`config.mk`:
```
export PLATFORM = ihp-sg13g2
export DESIGN_NAME = execute
export DESIGN_NICKNAME = d
export VERILOG_FILES = /design/src/rtl/exec_pkg.sv /design/src/rtl/exec_alu.sv /design/src/rtl/execute.sv
export SDC_FILE = /design/constraint.sdc
export NUM_CORES = 1
export LEC_CHECK = 0
export BUFFER_PORTS_ARGS = -buffer_cell sg13g2_buf_2
export CORE_MARGIN = 20
export CORE_UTILIZATION = 59
export CTS_CLUSTER_DIAMETER = 50
export DETAILED_ROUTE_END_ITERATION = 6
export GPL_TIMING_DRIVEN = 0
export PLACE_DENSITY = 0.95
export SYNTH_ARGS = -nofsm -noshare
export SYNTH_HDL_FRONTEND = slang
export SYNTH_HIERARCHICAL = 1
export SYNTH_SLANG_ARGS = --single-unit
export TNS_END_PERCENT = 5
```
`constraint.sdc`:
```
create_clock -name cpu_clk -period 4.7 [get_ports cpu_clk]
set_input_delay 0.94 -clock cpu_clk [delete_from_list [all_inputs] [get_ports cpu_clk]]
set_output_delay 0.94 -clock cpu_clk [all_outputs]
set_load 0.02 [all_outputs]
```
`src/rtl/exec_pkg.sv`:
```
// Shared types and width constants for the execute stage.
package exec_pkg;

    localparam int DATA_W_DEF = 16;
    localparam int PC_W_DEF   = 31;
    localparam int ADDR_W_DEF = 32;
    localparam int ALU_OP_W   = 5;
    localparam int SH_W       = 4;
    localparam int REG_W      = 4;

    typedef enum logic [ALU_OP_W-1:0] {
        ALU_ADD   = 5'd0,
        ALU_SUB   = 5'd1,
        ALU_LOGIC = 5'd2,
        ALU_SHL   = 5'd3,
        ALU_SHR   = 5'd4,
        ALU_SRA   = 5'd5
    } alu_op_e;

    typedef enum logic [1:0] {
        ST_IDLE     = 2'd0,
        ST_SHIFT    = 2'd1,
        ST_MEM_REQ  = 2'd2,
        ST_MEM_WAIT = 2'd3
    } exec_state_e;

    function automatic logic is_shift_op(input logic [ALU_OP_W-1:0] op);
        return (op == ALU_SHL) || (op == ALU_SHR) || (op == ALU_SRA);
    endfunction

endpackage

```
`src/rtl/exec_alu.sv`:
```
// Single-cycle ALU: add, subtract and truth-table logic. Shifts are handled by the caller.
module exec_alu
    import exec_pkg::*;
#(
    parameter int DATA_W = DATA_W_DEF
) (
    input  logic [DATA_W-1:0]   a,
    input  logic [DATA_W-1:0]   b,
    input  logic [3:0]          truth_table,
    input  logic [ALU_OP_W-1:0] alu_op,
    output logic [DATA_W-1:0]   result
);

    // Evaluate the selected op; anything else yields zero
    always_comb begin
        result = '0;
        case (alu_op)
            ALU_ADD:   result = a + b;
            ALU_SUB:   result = a - b;
            ALU_LOGIC: begin
                for (int i = 0; i < DATA_W; i++) begin
                    result[i] = truth_table[{a[i], b[i]}];
                end
            end
            default:   result = '0;
        endcase
    end

endmodule

```
`src/rtl/execute.sv`:
```
// Execute stage: single-cycle ALU, serial shifter, memory port and branch redirect.
module execute
    import exec_pkg::*;
#(
    parameter int DATA_W = DATA_W_DEF,
    parameter int PC_W   = PC_W_DEF,
    parameter int ADDR_W = ADDR_W_DEF
) (
    input  logic                cpu_clk,
    input  logic                cpu_rst,
    input  logic                src_a_en,
    input  logic                src_b_en,
    input  logic [DATA_W-1:0]   src_a,
    input  logic [DATA_W-1:0]   src_b,
    input  logic                i_alu_en,
    input  logic [3:0]          i_truth_table,
    input  logic [ALU_OP_W-1:0] i_alu_op,
    input  logic [SH_W-1:0]     sh_off,
    input  logic                i_mem_en,
    input  logic                i_mem_write,
    input  logic [ADDR_W-1:0]   mem_addr,
    input  logic                i_pc_set,
    input  logic                i_pc_add,
    input  logic                i_pc_inc,
    input  logic [PC_W-1:0]     pc,
    input  logic [REG_W-1:0]    i_dst_reg,
    input  logic                i_wr_en,
    output logic                exe_stall,
    output logic [DATA_W-1:0]   exe_out,
    output logic [REG_W-1:0]    exe_dst_reg,
    output logic                exe_en,
    output logic                redirect_valid,
    output logic [PC_W-1:0]     redirect_pc,
    output logic                mem_req_valid,
    input  logic                mem_req_ready,
    output logic [ADDR_W-1:0]   mem_req_addr,
    output logic                mem_req_we,
    output logic [DATA_W-1:0]   mem_req_wdata,
    input  logic                mem_rsp_valid,
    input  logic [DATA_W-1:0]   mem_rsp_data
);

    exec_state_e            state_r;
    logic                   stall_r;
    logic [DATA_W-1:0]      exe_out_r;
    logic [REG_W-1:0]       dst_r;
    logic                   exe_en_r;
    logic                   wr_en_r;
    logic                   redirect_valid_r;
    logic [PC_W-1:0]        redirect_pc_r;
    logic                   req_valid_r;
    logic [ADDR_W-1:0]      req_addr_r;
    logic                   req_we_r;
    logic [DATA_W-1:0]      req_wdata_r;
    logic [DATA_W-1:0]      shift_val_r;
    logic [SH_W-1:0]        shift_cnt_r;
    logic [ALU_OP_W-1:0]    shift_op_r;

    logic                   present_s;
    logic                   multi_shift_s;
    logic [DATA_W-1:0]      alu_res_s;
    logic [DATA_W-1:0]      single_res_s;
    logic [DATA_W-1:0]      shift_next_s;
    logic                   unused_s;

    // Operand-valid flags are already resolved by read before issue.
    assign unused_s = src_a_en ^ src_b_en;

    assign present_s     = i_alu_en | i_mem_en | i_pc_set | i_pc_add | i_pc_inc;
    assign multi_shift_s = is_shift_op(i_alu_op) && (sh_off != 4'd0);

    exec_alu #(.DATA_W(DATA_W)) u_alu (
        .a           (src_a),
        .b           (src_b),
        .truth_table (i_truth_table),
        .alu_op      (i_alu_op),
        .result      (alu_res_s)
    );

    // Single-cycle result; a zero-distance shift passes the operand through
    always_comb begin
        single_res_s = alu_res_s;
        if (is_shift_op(i_alu_op)) begin
            single_res_s = src_a;
        end else begin
            single_res_s = alu_res_s;
        end
    end

    // One-bit step of the serial shifter
    always_comb begin
        shift_next_s = shift_val_r;
        case (shift_op_r)
            ALU_SHL: shift_next_s = {shift_val_r[DATA_W-2:0], 1'b0};
            ALU_SHR: shift_next_s = {1'b0, shift_val_r[DATA_W-1:1]};
            ALU_SRA: shift_next_s = {shift_val_r[DATA_W-1], shift_val_r[DATA_W-1:1]};
            default: shift_next_s = shift_val_r;
        endcase
    end

    // Control FSM with all outputs registered
    always_ff @(posedge cpu_clk or negedge cpu_rst) begin
        if (!cpu_rst) begin
            state_r          <= ST_IDLE;
            stall_r          <= 1'b0;
            exe_out_r        <= '0;
            dst_r            <= '0;
            exe_en_r         <= 1'b0;
            wr_en_r          <= 1'b0;
            redirect_valid_r <= 1'b0;
            redirect_pc_r    <= '0;
            req_valid_r      <= 1'b0;
            req_addr_r       <= '0;
            req_we_r         <= 1'b0;
            req_wdata_r      <= '0;
            shift_val_r      <= '0;
            shift_cnt_r      <= '0;
            shift_op_r       <= '0;
        end else begin
            exe_en_r         <= 1'b0;
            redirect_valid_r <= 1'b0;
            case (state_r)
                ST_IDLE: begin
                    if (present_s) begin
                        dst_r            <= i_dst_reg;
                        wr_en_r          <= i_wr_en;
                        redirect_valid_r <= i_pc_set | i_pc_add;
                        if (i_pc_set | i_pc_add) begin
                            redirect_pc_r <= pc;
                        end
                        if (i_mem_en) begin
                            req_valid_r <= 1'b1;
                            req_addr_r  <= mem_addr;
                            req_we_r    <= i_mem_write;
                            req_wdata_r <= src_b;
                            state_r     <= ST_MEM_REQ;
                            stall_r     <= 1'b1;
                        end else if (i_alu_en && multi_shift_s) begin
                            shift_val_r <= src_a;
                            shift_cnt_r <= sh_off;
                            shift_op_r  <= i_alu_op;
                            state_r     <= ST_SHIFT;
                            stall_r     <= 1'b1;
                        end else if (i_alu_en && i_wr_en) begin
                            exe_out_r <= single_res_s;
                            exe_en_r  <= 1'b1;
                        end
                    end
                end
                ST_SHIFT: begin
                    shift_val_r <= shift_next_s;
                    shift_cnt_r <= shift_cnt_r - 4'd1;
                    if (shift_cnt_r == 4'd1) begin
                        if (wr_en_r) begin
                            exe_out_r <= shift_next_s;
                        end
                        exe_en_r <= wr_en_r;
                        state_r  <= ST_IDLE;
                        stall_r  <= 1'b0;
                    end
                end
                ST_MEM_REQ: begin
                    if (mem_req_ready) begin
                        req_valid_r <= 1'b0;
                        if (req_we_r) begin
                            state_r <= ST_IDLE;
                            stall_r <= 1'b0;
                        end else begin
                            state_r <= ST_MEM_WAIT;
                        end
                    end
                end
                ST_MEM_WAIT: begin
                    if (mem_rsp_valid) begin
                        if (wr_en_r) begin
                            exe_out_r <= mem_rsp_data;
                        end
                        exe_en_r <= wr_en_r;
                        state_r  <= ST_IDLE;
                        stall_r  <= 1'b0;
                    end
                end
                default: begin
                    state_r     <= ST_IDLE;
                    stall_r     <= 1'b0;
                    req_valid_r <= 1'b0;
                end
            endcase
        end
    end

    assign exe_stall      = stall_r;
    assign exe_out        = exe_out_r;
    assign exe_dst_reg    = dst_r;
    assign exe_en         = exe_en_r;
    assign redirect_valid = redirect_valid_r;
    assign redirect_pc    = redirect_pc_r;
    assign mem_req_valid  = req_valid_r;
    assign mem_req_addr   = req_addr_r;
    assign mem_req_we     = req_we_r;
    assign mem_req_wdata  = req_wdata_r;

endmodule

```
# == Yosys cells after proc, flatten, opt, wreduce, memory -nomap -nowiden ==
# Index checks and enable logic that the tools add are counted.
# classes
addsub,3
order_cmp,16
eq_ne,25
muxes,81
bitwise_logic,6
n_reduce_logical,20
# op_table
operator,n
$mux 16,12
$pmux 16 s3,3
$lt 2x3->1 const B,16
$mux 1,34
$bmux 1 s2,16
$pmux 16 s2,1
$ne 2x2->1 const B,12
$eq 5x3->1 const B,4
$add 16x16->16,1
$sub 16x16->16,1
$eq 5x2->1 const B,3
$mux 2,7
$mux 4,3
$reduce_and 4->1,3
$reduce_and 9->1,1
$pmux 2 s4,1
$pmux 4 s2,1
$reduce_and 3->1,2
$reduce_and 6->1,1
$eq 5x1->1 const B,1
$logic_not 5->1,1
$or 1x1->1,5
$reduce_and 5->1,1
$eq 2x2->1 const B,2
15 further kinds,19
# totals
register_bits,132
in_bits,141
output_inout_bits,104
elab_cells,166

# == Depth between registers and ports, before layout ==
# Gate-level depths: netlist of run 1.
# depth
ltp_word,9
mapped_depth,19
depth_no_buf,16

# == Hierarchy ==
# Netlist of run 1, hierarchy kept.
# by_module_without_submodules
module,n_inst,cells_per_inst,area_per_inst_um2,seq_area_each_um2
execute,1,515,11150.2,6466.5
exec_alu,1,341,3853.2,0.0

# == Least setup slack after synthesis of run 1 ==
# No wires, ideal clock.
# synth_path
path_type,input port to flip-flop
start,input port i_alu_op[2]
end,register exe_out_r[14] (netlist: exe_out[14])
setup_time_ns,0.122
t_arrival_ns,3.017
required_ns,4.578
slack_ns,1.561
path_stages,17
path_buffers,1
cell_sequence,nor4_2 buf_8 nand3_1 a22oi_1 and4_2 o21ai_1 a221oi_1 nand4_1 and4_1 or4_1 xnor2_1 o21ai_1 nor2_1 a22oi_1 o21ai_1 nand2b_1 mux2_1
# synth_between
elab_cells_between_ends,19
cone_classes,eq/ne: 6; mux: 7; reduce/logical: 6
# synth_rtl
element,line,text
start: declaration,execute.sv:17,"input logic [ALU_OP_W-1:0] i_alu_op,"
$eq 5x2->1 (tied with other cells),exec_alu.sv:17,case (alu_op)
$pmux 16 s3 *,exec_alu.sv:17,
via alu_res_s[14],execute.sv:61,logic [DATA_W-1:0] alu_res_s;
$mux 16 *,execute.sv:83,if (is_shift_op(i_alu_op)) begin
$mux 16 *,execute.sv:144,end else if (i_alu_en && i_wr_en) begin
$mux 16 *,execute.sv:138,end else if (i_alu_en && multi_shift_s) begin
$mux 16 *,execute.sv:131,if (i_mem_en) begin
$mux 16 *,execute.sv:124,if (present_s) begin
$pmux 16 s3 *,execute.sv:122,case (state_r)
end signal: assignment,execute.sv:145,exe_out_r <= single_res_s;
end signal: assignment,execute.sv:155,exe_out_r <= shift_next_s;
end signal: assignment,execute.sv:176,exe_out_r <= mem_rsp_data;
end: declaration,execute.sv:45,logic [DATA_W-1:0] exe_out_r;
# The timed path passes the listed nets; every way through them passes the cells marked *. The select of a mux whose other input is x is not followed.
# A chain may end at the register's enable or synchronous reset.

# == Worst setup path after layout of run 1 ==
# Ends and elaborated chain as after synthesis.

==> summary.md, run 1 <==
| Metric | Value |
|---|---|
| Status | finished with violations |
| Failing checks | max-fanout violations |
| Initial antenna violation count | 0 |
| Slowest-stage cell, CP | nand4_1 |
| CTS Sinks | 132 |
| Post-CTS Hold Buffers | 0 |
| WHS Path Cells | 1 |
| Postcts setup bufs | 0 |
| Worst reg2reg path depth | 9 |
| Max cap viols | 0 |
| Routed len/inst | 33.3 um |
| FF/Latch Area | 6470 um2 |
| Placed instance area | 17700 um2 |
| Final net count | 1362 |
| Max IR drop VDD | ~6300 uV |
| Die Wd | 199 um |
| Max-slew violations | 0 |
| Crit path time final | about 3.7 ns |
| Pins over their fanout limit | 1 |
| Max FFs per register | 32 |
| H-tree levels | 5 |
| Critical-path cell list | buf_2 -> nor4_2 -> buf_8 -> buf_1 -> nand2_2 -> buf_1 -> nand4_1 -> and4_2 -> o21ai_1 -> a221oi_1 -> nand4_1 -> and4_1 -> or4_1 -> xnor2_1 -> o21ai_1 -> nor2_1 -> a22oi_1 -> o21ai_1 -> nand2b_1 -> mux2_1 |
| Largest net degree at the start of global routing | 17 |
| TritonCTS buffer count | 49 |
| Class of the worst hold path | flip-flop to flip-flop |
| R2r setup slk | 2.82 ns |
| Placed cells | ~1200 |
| Pwr dens | 300 nW/um2 |
| Most frequent cell after synthesis | dfrbpq_1 |
| Crit-path leading delay family | simple AND/OR/NAND/NOR gates |
| I/O Pins | 245 |
| Ant. Diodes | 0 |
| Levels on crit path | 20 |
| Fmax | ~0.27 GHz |
| Finished Cell Area | around 19000 um2 |
| Critical Path RT | roughly 5.0 ns |
| Synthesized area | around 15000 um2 |
| CTS clk-pin slew, worst paths | about 0.030 ns |
| Row Count | 41 |
| DRC | 0 |
| Skew final | 0.00984 ns |
| Cells after synthesis | 856 |
| RSZ-0062 raised after global routing | no |
| Syn Area/Cell | 17.5 um2 |
| Routability cong. | roughly 0.57 |
| Effective utilization at floorplan | 60.9% |
| 1st-iter DRT viols | ~840 |
| R2r startpoint | state_r[1] |
| #FFs+latches synth | 132 |
| Total grt overflow | 0 |
| Vias per Instance | about 7 |
| Area Overhead vs Synth | 28.2% |
| CTS tree | built |
| Leak | 0.517 uW |
| Post-synth top cells | 132 x dfrbpq_1, 115 x mux2_1, 58 x o21ai_1 |
| Synth Warn # | 4 |
| Max Buffers Root-to-Sink | 3 |
| Setup-failing EPs final | 0 |
| Tap cells | 0 |
| Root Driver | buf_8 |
| Setup crit end | exe_out[14] |
| Register area share after synthesis | between 40% and 50% |
| Post-detail-place hpwl | ~32 mm |
| # fillers | a little over 900 |
| Total number of vias | about 8400 |
| Slew headroom | 75.1% |
| Vias in the first global route | 8083 |
| Clock Latency Late Sink | 0.37 ns |
| CP dominant cell by count | o21ai_1 |
| Reg2reg end | mem_req_wdata[8] |
| Crit path arrival time | about 4 ns |
| Worst Path Buf+Inv | 4 |
| Die H | about 200 um |
| Post-synth top area cell | dfrbpq_1 |
| CP peak stage delay | 0.34 ns |
| Ranking of synthesized cells by area | dfrbpq_1 43%, mux2_1 14%, mux4_1 4.1% |
| DRT antenna net count | 0 |
| Multi-input gate area | 7690 um2 |
| Final Routed Wirelength | 40.7 mm |
| Setup_tns | 0 ns |
| PostCTS Resize Cnt | 0 |
| Main flop type after synthesis | dfrbpq_1 |
| Setup crit start kind | input pin |
| Setup crit start | i_alu_op[2] |
| Core area | about 25000 um2 |
| Area share of the largest cell type after synthesis | ~43% |
| Port bufs | 237 |
| Syn nets | roughly 1000 |
| Critical Path Fanout Max | 8 |
| Die ar. | 39800 um2 |
| Synth unique cells | 37 |
| Layout cell share with drive strength beyond 1 | 26.4% |
| Total power | slightly below 6000 uW |
| Pre-antenna DRT Iters | 5 |
| Crit Path Class | input pin to flip-flop |
| Final Non-Filler Cells | 1223 |
| Least-Margin Pin Slew | 0.624 ns |
| Hold slack | 0.288 ns |
| Gr usage total | 13.3% |
| Global-route wire length before repair | between 50 and 60 mm |
| Element type at the critical path end | flip-flop |
| Period utilization | 79.4% |
| Hold Violations, Final | 0 |
worst min path at each step:
stage	from	to	slack, ns
floorplan	shift_op_r[3]	shift_op_r[3]	0.25
global placement	shift_op_r[4]	shift_op_r[4]	0.26
detailed placement	shift_op_r[3]	shift_op_r[3]	0.27
CTS	shift_op_r[3]	shift_op_r[3]	0.29
global route	shift_op_r[3]	shift_op_r[3]	0.30
finish	shift_op_r[3]	shift_op_r[3]	0.29
power by group:
group,total (uW),switching [uW],internal (uW)
Clock,1430,419,1010
Combinational,1850,950,897
Sequential,2490,219,2270
cells by family (layout without fill, tap and decap cells):
kind of cell	Yosys count	count (layout)	synth area share [%]
AO/OA/AOI/OAI	193	193	13.4
flip-flops	132	132	43.1
XOR/XNOR	41	41	3.97
multiplexers	138	138	18.9
buffers and inverters	101	468	5.62
AND/OR/NAND/NOR	251	251	15.0
routing by layer:
metal	up-vias	track usage (%)	wire length [um]
Metal1	3922	-	-
Metal2	3927	36.1	21100
Metal3	556	18.2	15800
Metal4	18	1.05	3710
Metal5	-	0	127
cell type report:
| cell class | count | area share [%] |
|---|---|---|
| Sequential cell | 132 | 33.6 |
| Clock buffer | 49 | 7.82 |
| Timing Repair Buffer | 314 | 14.1 |
| Clock inverter | 4 | 0.113 |
| Inverter | 25 | 0.707 |
| Buffer | 76 | 3.68 |
| Multi-Input combinational cell | 623 | 40.0 |
worst reg2reg max path, stage by stage, from the launching register on:
cell and delay, ns:
dfrbpq_1 0.18, buf_4 0.11, buf_1 0.18, nor2_1 0.16, nand2_1 0.14, buf_2 0.13, buf_1 0.25, buf_2 0.18
buf_1 0.22, mux2_1 0.21
placed cells by master, fill, tap and decap left out:
| master | n |
|---|---|
| nand2b_1 | 25 |
| nor4_2 | 2 |
| buf_4 | 4 |
| and4_2 | 1 |
| a21o_1 | 27 |
| or2_1 | 10 |
| or3_1 | 2 |
| and3_1 | 3 |
| xor2_1 | 11 |
| mux2_2 | 7 |
| a22oi_1 | 44 |
| nand3b_1 | 8 |
| mux4_1 | 16 |
| nand2_2 | 2 |
| nor2_1 | 54 |
| nor2b_1 | 19 |
| and4_1 | 3 |
| buf_1 | 131 |
| inv_1 | 29 |
| nor3_2 | 1 |
| nor4_1 | 5 |
| buf_8 | 37 |
| nand4_1 | 5 |
| and2_1 | 8 |
| nor3_1 | 15 |
| buf_16 | 17 |
| a21oi_1 | 48 |
| or4_1 | 7 |
| nand3_1 | 29 |
| buf_2 | 250 |
| a21oi_2 | 2 |
| mux2_1 | 115 |
| xnor2_1 | 30 |
| dfrbpq_1 | 132 |
| nand2_1 | 52 |
| o21ai_1 | 58 |
| a221oi_1 | 14 |
metrics by stage:
| stage | setup slack (ns) | util [%] |
|---|---|---|
| floorplan | 1.56 | - |
| global placement | 1.08 | 69.7 |
| detailed placement | 0.687 | 71.9 |
| CTS | 1.03 | 78.1 |
| global route | 0.848 | 78.1 |
| finish | 0.968 | 78.1 |
Power figures use the tool's default switching activity.
==> run 2, diff against run 1 <==
--- a/config.mk
+++ b/config.mk
@@ -7,11 +7,11 @@
 export LEC_CHECK = 0
 export BUFFER_PORTS_ARGS = -buffer_cell sg13g2_buf_2
 export CORE_MARGIN = 20
-export CORE_UTILIZATION = 59
+export CORE_UTILIZATION = 55
 export CTS_CLUSTER_DIAMETER = 50
 export DETAILED_ROUTE_END_ITERATION = 6
 export GPL_TIMING_DRIVEN = 0
-export PLACE_DENSITY = 0.95
+export PLACE_DENSITY = 0.93
 export SYNTH_ARGS = -nofsm -noshare
 export SYNTH_HDL_FRONTEND = slang
 export SYNTH_HIERARCHICAL = 1
==> constraint.sdc (replaced) <==
create_clock -name cpu_clk -period 3.6 [get_ports cpu_clk]
set_input_delay 0.72 -clock cpu_clk [delete_from_list [all_inputs] [get_ports cpu_clk]]
set_output_delay 0.72 -clock cpu_clk [all_outputs]
set_load 0.02 [all_outputs]
==> summary.md, run 2 (same netlist as run 1, synthesis figures left out) <==
| Metric | Value |
|---|---|
| Status | finished with violations |
| Failing checks | max-fanout violations |
| PostCTS Resize Cnt | 0 (unchanged) |
| Total number of vias | 8442 (+0.23%) |
| Final net count | 1368 (+0.44%) |
| Least-Margin Pin Slew | 0.556 ns (-0.0674 ns) |
| Leak | 0.604 uW (+17%) |
| Final Routed Wirelength | 40.9 mm (+0.28%) |
| 1st-iter DRT viols | 941 (+13%) |
| Max-slew violations | 0 (unchanged) |
| Effective utilization at floorplan | 57.4% (-3.5 points) |
| Sequential Power Share | 43.2% (about the same) |
| Initial antenna violation count | 0 (unchanged) |
| Switching pwr | 2060 uW (+30%) |
| Setup-failing EPs final | 0 (unchanged) |
| Gr usage total | 12.5% (-0.82 points) |
| Core area | 26100 um2 (+6.2%) |
| Fmax | 0.294 GHz |
| Clock Latency Late Sink | 0.37 ns (about the same) |
| Pre-antenna DRT Iters | 5 (unchanged) |
| Class of the worst hold path | flip-flop to flip-flop |
| WL Metal3 | 15.9 mm (+0.75%) |
| Power Internal | 5460 uW (+31%) |
| Critical Path RT | 3.85 ns (-1.10 ns) |
| Ant. Diodes | 0 (unchanged) |
| Commonest non-fill, non-tap cell in the layout | buf_2 |
| Final Non-Filler Cells | 1229 (+0.49%) |
| Area Overhead vs Synth | 28.5% |
| Row Count | 42 (+2.4%) |
| Skew final | 0.0116 ns (+0.00172 ns) |
| Element type at the critical path end | flip-flop |
| Die ar. | 42100 um2 (+5.8%) |
| Total grt overflow | 0 (unchanged) |
| Core Util, Final | 73.8% (-4.4 points) |
| Pins over their fanout limit | 1 (unchanged) |
| Max IR drop VDD | 15900 uV (+150%) |
| Crit path arrival time | 3.65 ns (-0.33 ns) |
| CTS Sinks | 132 (unchanged) |
| Die H | 205 um (+2.9%) |
| Placed cells | 1170 (unchanged) |
| Die Wd | 205 um (+2.9%) |
| Crit path time final | 3.40 ns |
| Reg2reg end | mem_req_wdata[3] |
| TritonCTS buffer count | 49 (unchanged) |
| Worst Hold Endpoint | shift_op_r[3] |
| Largest net degree at the start of global routing | 17 (unchanged) |
| Post-CTS Hold Buffers | 0 (unchanged) |
| Combinational Power Share | 31.8% (-0.2 points) |
| Pwr dens | 390 nW/um2 (+30%) |
| Critical Path Fanout Max | 8 (unchanged) |
| Layout cell share with drive strength beyond 1 | 26.4% (-0.048 points) |
| DRT antenna net count | 0 (unchanged) |
| Period utilization | 94.4% |
| Clock power share | 25.0% (+0.2 points) |
| Max Buffers Root-to-Sink | 3 (unchanged) |
| R2r setup slk | 1.81 ns (-1.01 ns) |
| Most frequent cells in the layout | 251 x buf_2, 136 x buf_1, 132 x dfrbpq_1, 115 x mux2_1, 58 x o21ai_1 |
| Hold Startpoint | shift_op_r[3] |
| I/O Pins | 245 (unchanged) |
| WHS Path Cells | 1 (unchanged) |
| Port bufs | 237 (unchanged) |
| DRC | 0 (unchanged) |
| Hold Violations, Final | 0 (unchanged) |
| CTS tree | built |
| Post-detail-place hpwl | 31.8 mm (+0.22%) |
| CTS clk-pin slew, worst paths | 0.02 ns (about the same) |
| R2r startpoint | state_r[1] |
| Slew headroom | 77.8% (+2.7 points) |
| Total power | 7520 uW (+30%) |
| Sw Share | 27.4% (-0.075 points) |
| Global-route wire length before repair | 59.6 mm (-0.18%) |
| Max cap viols | 0 (unchanged) |
| Routability cong. | 0.573 (about the same) |
| Crit Path Class | input pin to flip-flop |
| Vias per Instance | 6.87 (-0.26%) |
| Vias in the first global route | 8005 (-0.96%) |
| Setup crit start kind | input pin |
| Root Driver | buf_8 |
| Max FFs per register | 32 (unchanged) |
| WL Metal4 | 3.84 mm (+3.3%) |
| Wl on Metal2 | 21.0 mm (-0.28%) |
| Routed len/inst | 33.2 um (-0.21%) |
| Worst reg2reg path depth | 9 (unchanged) |
| Postcts setup bufs | 0 (unchanged) |
| H-tree levels | 5 (unchanged) |
| Tap cells | 0 (unchanged) |
## run 2: cell types whose count changed in the layout (fill, tap and decap cells not counted)
cell | previous run | this run
buf_1 | 131 | 136
buf_2 | 250 | 251
## run 2: worst max-delay path, stage by stage
cell and delay, ns:
buf_2 0.10, nor4_2 0.32, buf_8 0.16, buf_1 0.21
nand2_2 0.10, buf_1 0.17, nand4_1 0.08, and4_2 0.21
o21ai_1 0.07, a221oi_1 0.22, nand4_1 0.19, buf_1 0.14
buf_1 0.09, nand4_1 0.04, and4_1 0.18, and3_1 0.13
or4_1 0.09, nand2_1 0.06, a221oi_1 0.21, mux2_1 0.14
## run 2: power groups by stage
stage / Combinational, uW / Clock (uW) / Sequential, uW
after floorplan: 1190 / 0 / 3500
after global placement: 2230 / 0 / 3230
after detailed placement: 2370 / 0 / 3240
after CTS: 2390 / 1880 / 3250
after global routing: 2560 / 1960 / 3300
final: 2400 / 1880 / 3250
## run 2: cell type report
type / count / area, um2
clock buffers: 49 / 1500
plain buffers: 76 / 708
clock inverters: 4 / 21.8
repair buffers: 320 / 2750
fillers: 1072 / 6850
flip-flops and latches: 132 / 6470
inverters: 25 / 136
multi-input cells: 623 / 7690
## run 2: metal layers
metal,vias up,track usage (%),part of all wire [%]
Metal1,3930,-,-
Metal2,3945,33.2,52
Metal3,559,17.3,39
Metal4,8,1.43,9.4
Metal5,-,0,0.14
## run 2: worst max path at each step
stage                     slack (ns)  depth (start not counted)         from           to
after floorplan                 0.68                         17  i_alu_op[2]  exe_out[14]
after global placement          0.21                         18  i_alu_op[2]  exe_out[14]
after detailed placement       -0.18                         20  i_alu_op[2]  exe_out[14]
after CTS                       0.22                         20  i_alu_op[2]  exe_out[14]
after global routing          -0.009                         21  i_alu_op[2]  exe_out[14]
final                           0.20                         20  i_alu_op[2]  exe_out[15]
## run 2: through the flow
| step | hold WS (ns) | instance area, um2 | setup TNS, ns | worst slack [ns] |
|---|---|---|---|---|
| finish | 0.272 | 19300 | 0 | 0.203 |
| global route | 0.289 | 19300 | -0.00918 | -0.00918 |
| CTS | 0.276 | 19200 | 0 | 0.221 |
| detailed placement | 0.268 | 17700 | -0.398 | -0.182 |
| global placement | 0.264 | 17200 | 0 | 0.210 |
| floorplan | 0.255 | 15000 | 0 | 0.681 |
==> run 3, diff against run 2 <==
--- a/config.mk
+++ b/config.mk
@@ -11,7 +11,7 @@
 export CTS_CLUSTER_DIAMETER = 50
 export DETAILED_ROUTE_END_ITERATION = 6
 export GPL_TIMING_DRIVEN = 0
-export PLACE_DENSITY = 0.93
+export PLACE_DENSITY = 0.81
 export SYNTH_ARGS = -nofsm -noshare
 export SYNTH_HDL_FRONTEND = slang
 export SYNTH_HIERARCHICAL = 1
==> summary.md, run 3 (same netlist as run 1, synthesis figures left out) <==
| Metric | Value |
|---|---|
| Status | finished with violations |
| Failing checks | max-fanout violations |
| Skew final | 0.00953 ns (-0.00203 ns) |
| Total grt overflow | 0 (unchanged) |
| 1st-iter DRT viols | 558 (-41%) |
| Hold Violations, Final | 0 (unchanged) |
| Fmax | 0.301 GHz (+2.3%) |
| Max-slew violations | 0 (unchanged) |
| Core Util, Final | 73.8% (about the same) |
| WHS Path Cells | 1 (unchanged) |
| WL Metal3 | 16.5 mm (+4.0%) |
| Commonest non-fill, non-tap cell in the layout | buf_2 |
| Levels on crit path | 19 (-5.0%) |
| Max Buffers Root-to-Sink | 3 (unchanged) |
| CTS clk-pin slew, worst paths | 0.02 ns (about the same) |
| Critical Path Fanout Max | 8 (unchanged) |
| Port bufs | 237 (unchanged) |
| I/O Pins | 245 (unchanged) |
| Row Count | 42 (unchanged) |
| Most frequent cells in the layout | 252 x buf_2, 135 x buf_1, 132 x dfrbpq_1, 115 x mux2_1, 58 x o21ai_1 |
| Class of the worst hold path | flip-flop to flip-flop |
| Effective utilization at floorplan | 57.4% (unchanged) |
| Crit path time final | 3.32 ns (-0.0765 ns) |
| Critical Path RT | 3.85 ns (about the same) |
| Global-route wire length before repair | 58.4 mm (-2.1%) |
| Largest net degree at the start of global routing | 17 (unchanged) |
| Setup crit start kind | input pin |
| Leak | 0.592 uW (-1.9%) |
| Gr usage total | 12.2% (-0.28 points) |
| Wl on Metal2 | 20.2 mm (-4.0%) |
| Routed len/inst | 32.0 um (-3.8%) |
| Vias in the first global route | 8125 (+1.5%) |
| WL Metal4 | 2.49 mm (-35%) |
| DRC | 0 (unchanged) |
| Ant. Diodes | 0 (unchanged) |
| Die Wd | 205 um (unchanged) |
| Least-Margin Pin Slew | 0.578 ns (+0.0217 ns) |
| Multi-input gate area | 7690 um2 (unchanged) |
| Setup-failing EPs final | 0 (unchanged) |
| Placed cells | 1170 (unchanged) |
| Period utilization | 92.2% (-2.1 points) |
| Max cap viols | 0 (unchanged) |
| Worst Path Buf+Inv | 5 (-1) |
| Pwr dens | 389 nW/um2 (-0.37%) |
| R2r setup slk | 1.81 ns (about the same) |
| Final Non-Filler Cells | 1229 (unchanged) |
| Final net count | 1368 (unchanged) |
| Total number of vias | 7957 (-5.7%) |
| FF/Latch Area | 6470 um2 (unchanged) |
| CP peak stage delay | 0.31 ns (about the same) |
| Post-detail-place hpwl | 31.3 mm (-1.7%) |
| Setup crit end | exe_out[15] |
| Total power | 7500 uW (-0.36%) |
| Slew headroom | 76.9% (-0.86 points) |
| Tap cells | 0 (unchanged) |
| Hold Startpoint | shift_op_r[4] |
| Core area | 26100 um2 (unchanged) |
| Die H | 205 um (unchanged) |
| H-tree levels | 5 (unchanged) |
| Pre-antenna DRT Iters | 5 (unchanged) |
| Hold slack | 0.271 ns (-0.00133 ns) |
| Pins over their fanout limit | 1 (unchanged) |
| Vias per Instance | 6.47 (-5.7%) |
| Slowest-stage cell, CP | nor4_2 |
| Setup crit start | i_alu_op[2] |
| Max IR drop VDD | 8410 uV (-47%) |
| Highest Signal Layer | Metal5 |
| Die ar. | 42100 um2 (unchanged) |
| Reg2reg end | mem_req_wdata[10] |
| Initial antenna violation count | 0 (unchanged) |
| # fillers | 1130 (+5.4%) |
| R2r startpoint | state_r[1] |
| DRT antenna net count | 0 (unchanged) |
| Routability cong. | 0.642 (+12%) |
| Worst reg2reg path depth | 9 (unchanged) |
| Area Overhead vs Synth | 28.5% (about the same) |
| Final Routed Wirelength | 39.3 mm (-3.8%) |
| CTS Sinks | 132 (unchanged) |
| Element type at the critical path end | flip-flop |
| RSZ-0062 raised after global routing | no |
| Crit path arrival time | 3.57 ns (-0.08 ns) |
| Crit-path leading delay family | simple AND/OR/NAND/NOR gates |
| Critical-path cell list | buf_2 -> nor4_2 -> buf_8 -> buf_1 -> nand2_2 -> buf_1 -> nand4_1 -> and4_2 -> a21oi_1 -> a221oi_1 -> nand4_1 -> buf_2 -> and4_1 -> or4_1 -> o21ai_1 -> or4_1 -> nand2_1 -> a221oi_1 -> mux2_1 |
| Max FFs per register | 32 (unchanged) |
| Layout cell share with drive strength beyond 1 | 26.4% (+0.081 points) |
| Root Driver | buf_8 |
| Crit Path Class | input pin to flip-flop |
| CTS tree | built |
| Clock Latency Late Sink | 0.37 ns (about the same) |
| PostCTS Resize Cnt | 0 (unchanged) |
| TritonCTS buffer count | 49 (unchanged) |
[run 3: where the power goes]
part,switching [uW],internal (uW)
registers,274,2970
clock network,566,1320
logic,1200,1170
total,2040,5460
[run 3: timing repair]
action / CTS / global route
setup buffers: 0 / 6
hold endpoints to repair: 0 / 0
setup endpoints to repair: 0 / 2
hold buffers: 0 / 0
[run 3: worst min-delay path by stage]
stage / endpoint
after floorplan: shift_op_r[3]
after CTS: shift_op_r[4]
after global placement: shift_op_r[3]
final: shift_op_r[4]
after detailed placement: shift_op_r[4]
after global routing: shift_op_r[4]
[run 3: layer usage]
metal | GRT usage (%) | vias up
Metal1 | - | 3929
Metal2 | 30.9 | 3668
Metal3 | 18.5 | 350
Metal4 | 0.966 | 10
Metal5 | 0 | -
[run 3: final cells by class]
type	instances	area share, %
Clock inverter	4	0.113
Clock buffer	49	7.80
Sequential cell	132	33.5
Timing Repair Buffer	320	14.3
Inverter	25	0.706
Buffer	76	3.67
Multi-Input combinational cell	623	39.9
[run 3: through the flow]
stage          area [um2]  TNS, ns  setup slack, ns
6_report            19300        0            0.279
3_5_place_dp        17700   -0.417           -0.200
2_1_floorplan       15000        0            0.681
4_1_cts             19200        0            0.202
3_3_place_gp        17200        0            0.184
5_1_grt             19300        0            0.147
